==> config.mk <==
export PLATFORM = ihp-sg13g2
export DESIGN_NAME = uart_transmitter
export DESIGN_NICKNAME = d
export VERILOG_FILES = /design/src/rtl/uart_transmitter.sv
export SDC_FILE = /design/constraint.sdc
export NUM_CORES = 1
export LEC_CHECK = 0
export ABC_AREA = 0
export BUFFER_PORTS_ARGS = -buffer_cell sg13g2_buf_2
export CORE_MARGIN = 18
export CORE_UTILIZATION = 40
export DETAILED_ROUTE_END_ITERATION = 10
export GPL_TIMING_DRIVEN = 0
export SLEW_MARGIN = 20
export SYNTH_ARGS = -nofsm -noshare
export SYNTH_HDL_FRONTEND = slang
export SYNTH_SLANG_ARGS = --single-unit
==> constraint.sdc <==
create_clock -name clk -period 1.9 [get_ports clk]
set_input_delay 0.38 -clock clk [delete_from_list [all_inputs] [get_ports clk]]
set_output_delay 0.38 -clock clk [all_outputs]
set_load 0.02 [all_outputs]
==> src/rtl/uart_transmitter.sv <==
`timescale 1ns/1ps
`default_nettype none
// ============================================================================
// Module   : uart_transmitter
// Purpose  : Byte-in, asynchronous-frame-out serial transmitter (8 data bits,
//            optional parity, 1 or 2 stop bits) with a valid/ready input.
// Revision : 1.0 - initial release
// ============================================================================
module uart_transmitter #(
  parameter int CLKS_PER_BIT = 16,
  parameter int PARITY_EN    = 1,
  parameter int PARITY_ODD   = 0,
  parameter int STOP_BITS    = 1
) (
  input  logic       clk,
  input  logic       rst_n,
  input  logic       tx_enable,
  input  logic       tx_valid,
  input  logic [7:0] tx_data,
  output logic       tx_ready,
  output logic       tx_out,
  output logic       tx_busy,
  output logic       tx_frame_start,
  output logic       tx_done
);

  localparam logic [15:0] c_baud_last = 16'(CLKS_PER_BIT - 1);
  localparam logic        c_stop_last = 1'(STOP_BITS - 1);
  localparam logic        c_par_en    = (PARITY_EN != 0);
  localparam logic        c_par_odd   = (PARITY_ODD != 0);

  typedef enum logic [2:0] {
    ST_IDLE   = 3'd0,
    ST_START  = 3'd1,
    ST_DATA   = 3'd2,
    ST_PARITY = 3'd3,
    ST_STOP   = 3'd4
  } state_t;

  state_t      r_state;
  logic [15:0] r_baud_cnt;
  logic [2:0]  r_bit_idx;
  logic        r_stop_cnt;
  logic [7:0]  r_shift;
  logic        r_parity;
  logic        r_tx_out;
  logic        r_frame_start;
  logic        r_done;

  logic w_bit_end;
  logic w_accept;

  assign w_bit_end      = (r_baud_cnt == c_baud_last);
  assign tx_ready       = (r_state == ST_IDLE) && tx_enable && rst_n;
  assign w_accept       = tx_valid && tx_ready;
  assign tx_busy        = (r_state != ST_IDLE);
  assign tx_out         = r_tx_out;
  assign tx_frame_start = r_frame_start;
  assign tx_done        = r_done;

  // The line level for the next bit is registered together with the state
  // change, so tx_out always switches exactly on the bit boundary.
  always_ff @(posedge clk or negedge rst_n) begin
    if (!rst_n) begin
      r_state       <= ST_IDLE;
      r_baud_cnt    <= '0;
      r_bit_idx     <= '0;
      r_stop_cnt    <= 1'b0;
      r_shift       <= '0;
      r_parity      <= 1'b0;
      r_tx_out      <= 1'b1;
      r_frame_start <= 1'b0;
      r_done        <= 1'b0;
    end else begin
      r_frame_start <= 1'b0;
      r_done        <= 1'b0;
      case (r_state)
        ST_IDLE: begin
          r_tx_out <= 1'b1;
          if (w_accept) begin
            r_shift       <= tx_data;
            r_parity      <= (^tx_data) ^ c_par_odd;
            r_baud_cnt    <= '0;
            r_state       <= ST_START;
            r_tx_out      <= 1'b0;
            r_frame_start <= 1'b1;
          end
        end
        ST_START: begin
          if (w_bit_end) begin
            r_baud_cnt <= '0;
            r_bit_idx  <= '0;
            r_state    <= ST_DATA;
            r_tx_out   <= r_shift[0];
          end else begin
            r_baud_cnt <= r_baud_cnt + 16'd1;
          end
        end
        ST_DATA: begin
          if (w_bit_end) begin
            r_baud_cnt <= '0;
            r_shift    <= {1'b0, r_shift[7:1]};
            r_bit_idx  <= r_bit_idx + 3'd1;
            if (r_bit_idx == 3'd7) begin
              r_stop_cnt <= 1'b0;
              r_state    <= c_par_en ? ST_PARITY : ST_STOP;
              r_tx_out   <= c_par_en ? r_parity : 1'b1;
            end else begin
              r_tx_out <= r_shift[1];
            end
          end else begin
            r_baud_cnt <= r_baud_cnt + 16'd1;
          end
        end
        ST_PARITY: begin
          if (w_bit_end) begin
            r_baud_cnt <= '0;
            r_stop_cnt <= 1'b0;
            r_state    <= ST_STOP;
            r_tx_out   <= 1'b1;
          end else begin
            r_baud_cnt <= r_baud_cnt + 16'd1;
          end
        end
        ST_STOP: begin
          r_tx_out <= 1'b1;
          if (w_bit_end) begin
            r_baud_cnt <= '0;
            if (r_stop_cnt == c_stop_last) begin
              r_stop_cnt <= 1'b0;
              r_state    <= ST_IDLE;
              r_done     <= 1'b1;
            end else begin
              r_stop_cnt <= r_stop_cnt + 1'b1;
            end
          end else begin
            r_baud_cnt <= r_baud_cnt + 16'd1;
          end
        end
        default: begin
          r_state  <= ST_IDLE;
          r_tx_out <= 1'b1;
        end
      endcase
    end
  end

endmodule
`default_nettype wire

==> results by group, run 1 <==
Logic synthesis
  • Syn nets: around 220
  • Syn avg cell area: approximately 16 µm²
  • Yosys Warn Count: 1
  • Synthesized area: 3340 µm²
  • Synth area leaders: dfrbpq_1 50%, xnor2_1 9.6%, nor2_1 7.0%, nor4_1 3.6%, a221oi_1 3.5%
  • Leading area contributor after synthesis: dfrbpq_1
  • FF+latch count, synth: 34
  • Share of the synthesized area in the top cell type: 0.499
  • Seq/Total Area, Yosys: 0.499
  • Syn Inst Count: 206
  • Distinct cells, synth: 27
  • Top_reg_cell synth: dfrbpq_1

Worst setup path
  • Worst Path Arrival: around 1.8 ns
  • CP Max Fanout: 8
  • CP delay by family, top: buffers and inverters
  • R2R depth: 12
  • Worst setup EP type: flop
  • Critical path launch point: r_state[1]
  • Reg2Reg Setup Slack: between 0.15 and 0.2 ns
  • Critical R2R Launch: r_state[1]
  • Crit path cell chain: buf_2 > buf_1 > or3_1 > buf_1 > nand2b_1 > buf_1 > inv_1 > buf_2 > buf_2 > buf_2 > buf_2 > nor2_1
  • Reg-to-Reg End: r_baud_cnt[1]
  • Worst Path Buf+Inv: 9
  • Critical path's slowest cell: dfrbpq_1
  • WP data required: 2.00 ns
  • Setup CP Type: flop to flop
  • Crit-path max cell delay: 0.18 ns
  • CP Launch Type: flop
  • Worst path most repeated cell: buf_2

Floorplanning
  • Rows: 23
  • Core area: 7890 µm²
  • Io pins: 17
  • Die Ht: 127 µm
  • Die footprint: 16200 µm²
  • N_taps: 0
  • Starting Density: 0.424
  • Die X: between 100 and 150 µm

Final layout
  • Layout cell share with drive strength beyond 1: 0.146
  • Leading cell type in the layout, fill and taps excluded: dfrbpq_1
  • Most frequent cells in the layout: 34 x dfrbpq_1, 32 x nor2_1, 24 x inv_1, 22 x buf_2, 22 x xnor2_1
  • # diodes: 0
  • Fillers: 500
  • Post-route cell area: 3770 µm²
  • Area Growth Syn to Fin: 12.9%
  • Post-layout nets: 261

Worst hold path
  • Hold EP: r_shift[6]
  • Hold wc startpoint: r_shift[6]
  • Hold depth: 2
  • Worst min-delay path class: flop to flop

Place
  • Detailed Place HPWL: 4240 µm
  • GP Congestion: 0.480
  • Port-buffer cells: 16
  • Post-DP Area: 3600 µm²

Global routing
  • First-pass GRT wire length: 9290 µm
  • Largest net degree at the start of global routing: 9
  • Initial antenna violation count: 0
  • Gr ovfl total: 0
  • Vias in the first global route: 1518
  • GRT Util Overall: 0.0528

Timing
  • Final period util: 0.905
  • Worst Tran Pin Value: 0.348 ns
  • Layout Skew: 0.00395 ns
  • Final setup violating endpoints: 0
  • Rel. slew slack: 0.861
  • Fin Setup TNS: 0 ns
  • FMAX: 582 MHz
  • Max-fanout violation count: 0
  • Fin. max-slew vios: 0
  • Count of final hold-check violations: 0
  • Fin crit period: 1.72 ns
  • RSZ-0062 raised after global routing: no

Route
  • ANT nets after route: 0
  • Initial drt markers: 51
  • Routed wl Metal4: 85 µm
  • DRT Metal2 WL: 3150 µm
  • First-pass DRT Iterations: 4
  • Post-DR wirelength/cell: 22.5 µm
  • Final wirelength: 5700 µm
  • Routed vias: between 1000 and 1500
  • Vias per cell: 5.87
  • Wire length on Metal3: 2460 µm
  • DR DRC count: 0

Flow run
  • Max Cap Violations: 0

Clock tree
  • CTS root buffer: buf_4
  • Num CTS Buffers: 9
  • CTS tree: built
  • CTS clk-pin slew, worst paths: 0.04 ns
  • Max clock buf depth: 2
  • Clock sink count: 34
  • Post-CTS Setup Repair Bufs: 0
  • Hold_buf cts: 0
  • Clk Latency, worst-skew pair: 0.22 ns
  • H-Tree Depth: 3

Status
  • Status: finished, final reports clean

Pwr
  • Leak pwr: 267 nW
  • Power per cell area: 571 nW/µm²
  • Peak supply drop: about 4.5 mV
state kept, by name, indices dropped and copies added, names as in the netlist:
signal	cells
r_bit_idx	3
r_shift	8
r_baud_cnt	16
tx_out	1
tx_done	1
r_state	3
tx_frame_start	1
r_parity	1
cells in the mapped netlist, types with 4 or more instances:
library cell and n:
nor4_1 11, nand3_1 10, nor3_1 12, nand2_1 13, xnor2_1 22, buf_1 6, inv_1 18, o21ai_1 5
nand2b_1 6, nand4_1 4, a221oi_1 8, nor2_1 32, dfrbpq_1 34
power by group:
group	internal [W]	switching, W	total (W)
registers	0.00122	0.0000685	0.00129
logic	0.000210	0.000305	0.000516
clock network	0.000183	0.000170	0.000353
total	0.00161	0.000544	0.00215
worst reg2reg max path, stage delays in order, from the launching register on:
cell,delay [ns]
dfrbpq_1,0.18
buf_2,0.08
buf_1,0.15
or3_1,0.13
buf_1,0.14
nand2b_1,0.13
buf_1,0.17
inv_1,0.11
buf_2,0.11
buf_2,0.12
buf_2,0.10
buf_2,0.12
nor2_1,0.07
metrics by stage:
stage	utilization	setup slack, ns	instances	hold WS, ns	power [W]
after floorplan	-	0.563	206	0.270	0.00164
after global routing	0.478	0.0122	253	0.322	0.00228
after detailed placement	0.457	-0.289	238	0.298	0.00181
final	0.478	0.180	253	0.304	0.00215
after CTS	0.478	0.0214	253	0.310	0.00217
after global placement	0.442	-0.0559	222	0.284	0.00177
per-layer routing:
layer,part of all wire,track usage,up-vias
Metal3,0.43,0.0856,21
Metal2,0.55,0.131,637
Metal1,-,-,827
Metal4,0.015,0,0
Metal5,0,0,-
cell families (layout without fill, tap and decap cells):
| logic type | Yosys count | count (layout) | synth area share |
|---|---|---|---|
| XOR/XNOR | 22 | 22 | 0.0956 |
| buffers and inverters | 27 | 74 | 0.0505 |
| flip-flops | 34 | 34 | 0.499 |
| AND/OR/NAND/NOR | 102 | 102 | 0.281 |
| AO/OA/AOI/OAI | 21 | 21 | 0.0738 |
timing repair:
action                     CTS  global route
setup endpoints to repair    8             8
pin swaps                    0             0
resized for setup            1             2
cell type report:
| cell class | instances | area, µm² | area share |
|---|---|---|---|
| Buffer | 9 | 70.8 | 0.0188 |
| Clock buffer | 9 | 131 | 0.0346 |
| Clock inverter | 6 | 32.7 | 0.00866 |
| Inverter | 18 | 98.0 | 0.0260 |
| Multi-Input combinational cell | 145 | 1510 | 0.399 |
| Sequential cell | 34 | 1670 | 0.442 |
| Timing Repair Buffer | 32 | 267 | 0.0707 |
how the worst max path moves through the flow:
stage | slack [ns] | end | cells after the start
floorplan | 0.56 | r_shift[0] | 5
global placement | -0.06 | r_baud_cnt[15] | 7
detailed placement | -0.29 | r_baud_cnt[2] | 12
CTS | 0.02 | r_baud_cnt[1] | 12
global route | 0.01 | r_baud_cnt[13] | 12
finish | 0.18 | r_baud_cnt[1] | 12
No activity file was read; power rests on OpenSTA's default activity.
==> inputs of run 2 (changes only) <==
- GPL_TIMING_DRIVEN: 0 -> default
==> run 2 against run 1 <==
Net effect: non-clock buffer count shrank 8; via count shrank 0.61%; power shrank 1.2%; fmax grew 17%; critical endpoint is now r_shift[7]; largest power group unchanged.
==> results by group, run 2 (synthesis gave the netlist of run 1 again) <==
Pwr
  • Leak pwr: 275 nW (+2.9%)
  • Tot Pwr: 0.00213 W (-1.2%)
  • Power per cell area: 575 nW/µm² (+0.60%)
  • Peak supply drop: 3.66 mV (-19%)

Worst setup path
  • Critical path's slowest cell: nand4_1
  • CP Launch Type: flop
  • Setup CP Type: flop to flop
  • WP data required: 2.01 ns (about the same)
  • Crit-path max cell delay: 0.36 ns (+0.18 ns)
  • Reg2Reg Setup Slack: 0.43 ns (+0.25 ns)
  • Worst setup EP type: flop
  • Worst path most repeated cell: nor4_2
  • CP Max Fanout: 8 (unchanged)
  • Crit path cell chain: nor4_2 > nand4_1 > nor4_2 > buf_1 > nor3_1 > a21o_1
  • Worst Path Arrival: 1.58 ns (-0.24 ns)

Clock tree
  • CTS tree: built
  • Max clock buf depth: 2 (unchanged)
  • CTS root buffer: buf_4
  • CTS clk-pin slew, worst paths: 0.04 ns (about the same)
  • H-Tree Depth: 3 (unchanged)
  • Clock sink count: 34 (unchanged)
  • Post-CTS Resized: 0 (-1)
  • Post-CTS Setup Repair Bufs: 0 (unchanged)
  • Num CTS Buffers: 9 (unchanged)
  • Clk Latency, worst-skew pair: 0.22 ns (about the same)
  • Hold_buf cts: 0 (unchanged)

Global routing
  • Vias in the first global route: 1577 (+3.9%)
  • Largest net degree at the start of global routing: 9 (unchanged)
  • First-pass GRT wire length: 9130 µm (-1.7%)
  • GRT Util Overall: 0.0509 (-0.00185)
  • Gr ovfl total: 0 (unchanged)
  • Initial antenna violation count: 0 (unchanged)

Timing
  • Fin crit period: 1.47 ns (-0.251 ns)
  • FMAX: 681 MHz (+17%)
  • Max-fanout violation count: 0 (unchanged)
  • Fin Setup TNS: 0 ns (unchanged)
  • Final period util: 0.773 (-0.132)
  • Rel. slew slack: 0.860 (-0.000870)
  • Layout Skew: 0.00461 ns (+0.000651 ns)
  • Count of final hold-check violations: 0 (unchanged)
  • Worst hold slack: 0.305 ns (+0.00134 ns)
  • Worst Tran Pin Value: 0.350 ns (+0.00218 ns)
  • Fin. max-slew vios: 0 (unchanged)
  • Final setup violating endpoints: 0 (unchanged)
  • RSZ-0062 raised after global routing: no

Route
  • First-pass DRT Iterations: 4 (unchanged)
  • Post-DR wirelength/cell: 22.5 µm (about the same)
  • Final wirelength: 5520 µm (-3.2%)
  • DR DRC count: 0 (unchanged)
  • Initial drt markers: 68 (+33%)
  • Routed vias: 1476 (-0.61%)
  • Vias per cell: 6.02 (+2.6%)
  • ANT nets after route: 0 (unchanged)

Floorplanning
  • Rows: 23 (unchanged)
  • Io pins: 17 (unchanged)
  • N_taps: 0 (unchanged)
  • Die Ht: 127 µm (unchanged)
  • Die footprint: 16200 µm² (unchanged)
  • Starting Density: 0.424 (unchanged)
  • Core area: 7890 µm² (unchanged)
  • Die X: 127 µm (unchanged)

Final layout
  • Top reg by flops: r_baud_cnt
  • Most frequent cells in the layout: 34 x dfrbpq_1, 32 x nor2_1, 24 x inv_1, 22 x xnor2_1, 17 x buf_2
  • Area Growth Syn to Fin: 10.9%
  • Max FFs per register: 16 (unchanged)
  • Post-layout nets: 253 (-3.1%)
  • Layout cell share with drive strength beyond 1: 0.131 (-0.0156)
  • Leading cell type in the layout, fill and taps excluded: dfrbpq_1
  • Fillers: 475 (-5.0%)
  • Final Core Density: 0.470 (-0.00851)
  • # diodes: 0 (unchanged)
  • Top Registers: r_baud_cnt (16), r_shift (8)

Place
  • Detailed Place HPWL: 4170 µm (-1.7%)
  • Port-buffer cells: 16 (unchanged)
  • GP Congestion: 0.475 (-1.1%)

Worst hold path
  • Worst min-delay path class: flop to flop

Flow run
  • Max Cap Violations: 0 (unchanged)

Status
  • Status: finished, final reports clean
-- run 2: changes by cell type in the layout (fill, tap and decap cells not counted), sizes merged --
cell / before / now
buf: 50 / 42
-- run 2: report_power, final --
group / total (W) / switching, W / internal, W
logic: 0.000476 / 0.000280 / 0.000196
clock network: 0.000356 / 0.000173 / 0.000183
registers: 0.00130 / 0.0000794 / 0.00122
total: 0.00213 / 0.000532 / 0.00160
-- run 2: per-layer routing --
layer | part of all wire | wire length (µm) | global-route usage | vias up
Metal1 | - | - | - | 809
Metal3 | 0.45 | 2500 | 0.0865 | 12
Metal5 | 0 | 0 | 0 | -
Metal4 | 0.0054 | 30 | 0 | 0
Metal2 | 0.54 | 2990 | 0.121 | 655
-- run 2: final timing paths --
path	from	end	cells past startpoint
max in group asynchronous	rst_n	r_baud_cnt[2]	4
max	r_baud_cnt[9]	r_shift[7]	6
min in group asynchronous	rst_n	r_parity	2
min reg2reg	r_shift[5]	r_shift[5]	2
max reg2reg	r_baud_cnt[9]	r_shift[7]	6
min	r_shift[5]	r_shift[5]	2
-- run 2: worst max-delay path, delay by kind of cell (launching register included) --
family	cells	cell delay, ns
flip-flops	1	0.21
AND/OR/NAND/NOR	4	0.84
AO/OA/AOI/OAI	1	0.11
buffers and inverters	1	0.20
-- run 2: metrics by stage --
| step | area (µm²) | worst slack (ns) | instances |
|---|---|---|---|
| final | 3700 | 0.431 | 245 |
| after global routing | 3700 | 0.310 | 245 |
| after CTS | 3700 | 0.404 | 245 |
| after detailed placement | 3540 | 0.416 | 230 |
| after global placement | 3540 | 0.422 | 230 |
| after floorplan | 3340 | 0.563 | 206 |
-- run 2: cell type report --
| cell class | count | area [µm²] | share of cell area |
|---|---|---|---|
| clock inverter | 6 | 32.7 | 0.00882 |
| multi-input combinational | 145 | 1510 | 0.407 |
| clock buffer | 9 | 131 | 0.0353 |
| inverter | 18 | 98.0 | 0.0265 |
| sequential | 34 | 1670 | 0.450 |
| timing repair buffer | 33 | 270 | 0.0730 |
==> inputs of run 3 (changes only) <==
- ABC_AREA: 0 -> 1
- clock period: 1.9 -> 1.5 ns (I/O delays scaled with it)
==> run 3 against run 2 <==
Net effect: non-clock buffer count down 4; flip-flop and latch count unchanged; via count down 4.3%; routed wire length down 12%; sequential power up 31%; final cell count up 3.7%.
==> results by group, run 3 <==
Floorplanning
  • Die footprint: 15600 µm² (-3.6%)
  • N_taps: 0 (unchanged)
  • Starting Density: 0.411 (-0.0122)
  • Rows: 23 (unchanged)
  • Core area: 7720 µm² (-2.1%)
  • Io pins: 17 (unchanged)
  • Die Ht: 125 µm (-1.8%)
  • Die X: 125 µm (-1.8%)

Final layout
  • # diodes: 0 (unchanged)
  • Most frequent cells in the layout: 37 x inv_1, 34 x dfrbpq_1, 31 x nand2_1, 27 x nor2_1, 23 x o21ai_1
  • Post-layout nets: 262 (+3.6%)
  • Non-Filler Instances: 254 (+3.7%)
  • Area Growth Syn to Fin: 12.3%
  • Layout cell share with drive strength beyond 1: 0.161 (+0.0308)
  • Multi-input gate area: 1300 µm² (-14%)
  • Fillers: 479 (+0.84%)
  • Register area: 1670 µm² (unchanged)
  • Top Registers: r_baud_cnt (16), r_shift (8)
  • Max FFs per register: 16 (unchanged)
  • Top reg by flops: r_baud_cnt
  • Leading cell type in the layout, fill and taps excluded: inv_1

Logic synthesis
  • Seq/Total Area, Yosys: 0.525 (+0.0259)
  • Syn avg cell area: 14.9 µm² (-8.1%)
  • Most common cell in the netlist: dfrbpq_1
  • Yosys Warn Count: 1 (unchanged)
  • Share of the synthesized area in the top cell type: 0.525 (+0.0259)
  • Synthesized area: 3180 µm² (-4.9%)
  • Most frequent cells after synthesis: 34 x dfrbpq_1, 32 x nand2_1, 31 x inv_1
  • Leading area contributor after synthesis: dfrbpq_1
  • Top_reg_cell synth: dfrbpq_1
  • Distinct cells, synth: 25 (-7.4%)
  • Syn Inst Count: 213 (+3.4%)
  • Synth area leaders: dfrbpq_1 52%, nand2_1 7.3%, o21ai_1 6.6%, nor2_1 6.2%, inv_1 5.3%
  • FF+latch count, synth: 34 (unchanged)
  • Syn nets: 225 (+3.2%)

Pwr
  • Leak pwr: 271 nW (-1.6%)
  • Peak supply drop: 6.08 mV (+66%)
  • Power per cell area: 806 nW/µm² (+40%)
  • Tot Pwr: 0.00287 W (+35%)

Worst setup path
  • Worst Path Arrival: 1.43 ns (-0.15 ns)
  • CP Launch Type: flop
  • CP Max Fanout: 6 (-2)
  • Worst setup EP type: flop
  • Worst Path Buf+Inv: 1 (unchanged)
  • CP delay by family, top: simple AND/OR/NAND/NOR gates
  • R2R depth: 8 (+2)
  • Critical path's slowest cell: nor4_2
  • WP data required: 1.59 ns (-0.42 ns)
  • Crit-path max cell delay: 0.25 ns (-0.11 ns)
  • Critical R2R Launch: r_baud_cnt[1]
  • Reg2Reg Setup Slack: 0.16 ns (-0.27 ns)
  • Setup CP Type: flop to flop
  • Reg-to-Reg End: r_state[2]
  • Crit path cell chain: nand2_2 > nor2_1 > inv_1 > nor4_2 > nor2b_1 > a21oi_1 > nand4_1 > o21ai_1

Worst hold path
  • Hold EP: r_shift[7]
  • Worst min-delay path class: input pin to flop
  • Hold wc startpoint: tx_data[7]
  • Hold depth: 3 (+1)

Route
  • Final wirelength: 4840 µm (-12%)
  • Routed vias: 1412 (-4.3%)
  • Post-DR wirelength/cell: 19.1 µm (-15%)
  • DR DRC count: 0 (unchanged)
  • ANT nets after route: 0 (unchanged)
  • Initial drt markers: 29 (-57%)
  • Vias per cell: 5.56 (-7.7%)
  • First-pass DRT Iterations: 4 (unchanged)

Timing
  • Rel. slew slack: 0.907 (+0.0465)
  • Max-fanout violation count: 0 (unchanged)
  • Layout Skew: 0.00485 ns (+0.000246 ns)
  • Count of final hold-check violations: 0 (unchanged)
  • Final setup violating endpoints: 0 (unchanged)
  • Fin Setup TNS: 0 ns (unchanged)
  • Final period util: 0.894 (+0.121)
  • FMAX: 746 MHz (+9.5%)
  • RSZ-0062 raised after global routing: no
  • Fin crit period: 1.34 ns (-0.128 ns)
  • Worst Tran Pin Value: 0.234 ns (-0.117 ns)
  • Fin. max-slew vios: 0 (unchanged)

Clock tree
  • CTS clk-pin slew, worst paths: 0.04 ns (about the same)
  • Num CTS Buffers: 9 (unchanged)
  • CTS root buffer: buf_4
  • Clock sink count: 34 (unchanged)
  • H-Tree Depth: 3 (unchanged)
  • Max clock buf depth: 2 (unchanged)
  • Clk Latency, worst-skew pair: 0.22 ns (about the same)
  • CTS tree: built

Global routing
  • GRT Util Overall: 0.0479 (-0.00301)
  • Largest net degree at the start of global routing: 9 (unchanged)
  • Initial antenna violation count: 0 (unchanged)
  • Gr ovfl total: 0 (unchanged)
  • Vias in the first global route: 1459 (-7.5%)
  • First-pass GRT wire length: 8220 µm (-9.9%)

Place
  • Port-buffer cells: 16 (unchanged)
  • GP Congestion: 0.475 (about the same)
  • Cells after DPL: 238 (+3.5%)
  • Detailed Place HPWL: 3720 µm (-11%)

Status
  • Status: finished, final reports clean

Flow run
  • Max Cap Violations: 0 (unchanged)
## run 3: cell count changes in the layout (fill, tap and decap cells not counted), moves of 6 or more
cell and delta:
nor4_1 -11, nand2_1 +18, xnor2_1 -15, o21ai_1 +18, a21oi_1 +6, a221oi_1 -7, inv_1 +13
## run 3: per-stage QoR
stage,cell area (µm²),util,setup slack [ns],hold slack [ns]
global placement,3390,0.439,0.120,0.285
floorplan,3180,-,0.197,0.267
finish,3570,0.462,0.159,0.257
global route,3570,0.462,0.0154,0.246
detailed placement,3390,0.439,0.0549,0.288
CTS,3550,0.460,0.0983,0.245
## run 3: power breakdown
| group | internal (W) | total (W) | switching [W] |
|---|---|---|---|
| combinational | 0.000270 | 0.000716 | 0.000446 |
| sequential | 0.00161 | 0.00170 | 0.0000952 |
| clock | 0.000231 | 0.000454 | 0.000222 |
| total | 0.00211 | 0.00287 | 0.000763 |
## run 3: cell families after synthesis
logic type	count (synthesis)	share of synthesized area
buf+inv	36	0.0674
simple gates	102	0.277
xor+xnor	7	0.0320
compound gates	34	0.0994
flops	34	0.525
## run 3: layout make-up
type | instances | share of cell area
sequential | 34 | 0.467
timing repair buffer | 29 | 0.0697
clock inverter | 6 | 0.00916
multi-input combinational | 143 | 0.364
clock buffer | 9 | 0.0366
inverter | 33 | 0.0534
## run 3: metal layers
layer   routed length, µm  vias up  share of wire  GRT usage
Metal1                  -      793              -          -
Metal2               2580      609           0.53      0.120
Metal3               2160       10           0.45     0.0767
Metal4                 98        0          0.020          0
Metal5                  0        -              0          0
## run 3: how the worst max path moves through the flow
stage | start | end | slack [ns] | cells past startpoint
floorplan | tx_enable | r_baud_cnt[14] | 0.20 | 10
global placement | rst_n | r_baud_cnt[14] | 0.12 | 11
detailed placement | rst_n | r_baud_cnt[14] | 0.05 | 11
CTS | r_baud_cnt[1] | r_baud_cnt[14] | 0.1 | 10
global route | r_baud_cnt[1] | r_state[2] | 0.02 | 8
finish | r_baud_cnt[1] | r_state[2] | 0.16 | 8
## run 3: what timing repair did
action                     in CTS  in global routing
setup buffers                   0                  1
hold buffers                    0                  0
gates resized for setup         0                  1
setup endpoints to repair       0                  6
## run 3: worst min-delay path, stage by stage
cell     delay (ns)
buf_2          0.06
nand2_1        0.04
o21ai_1        0.04
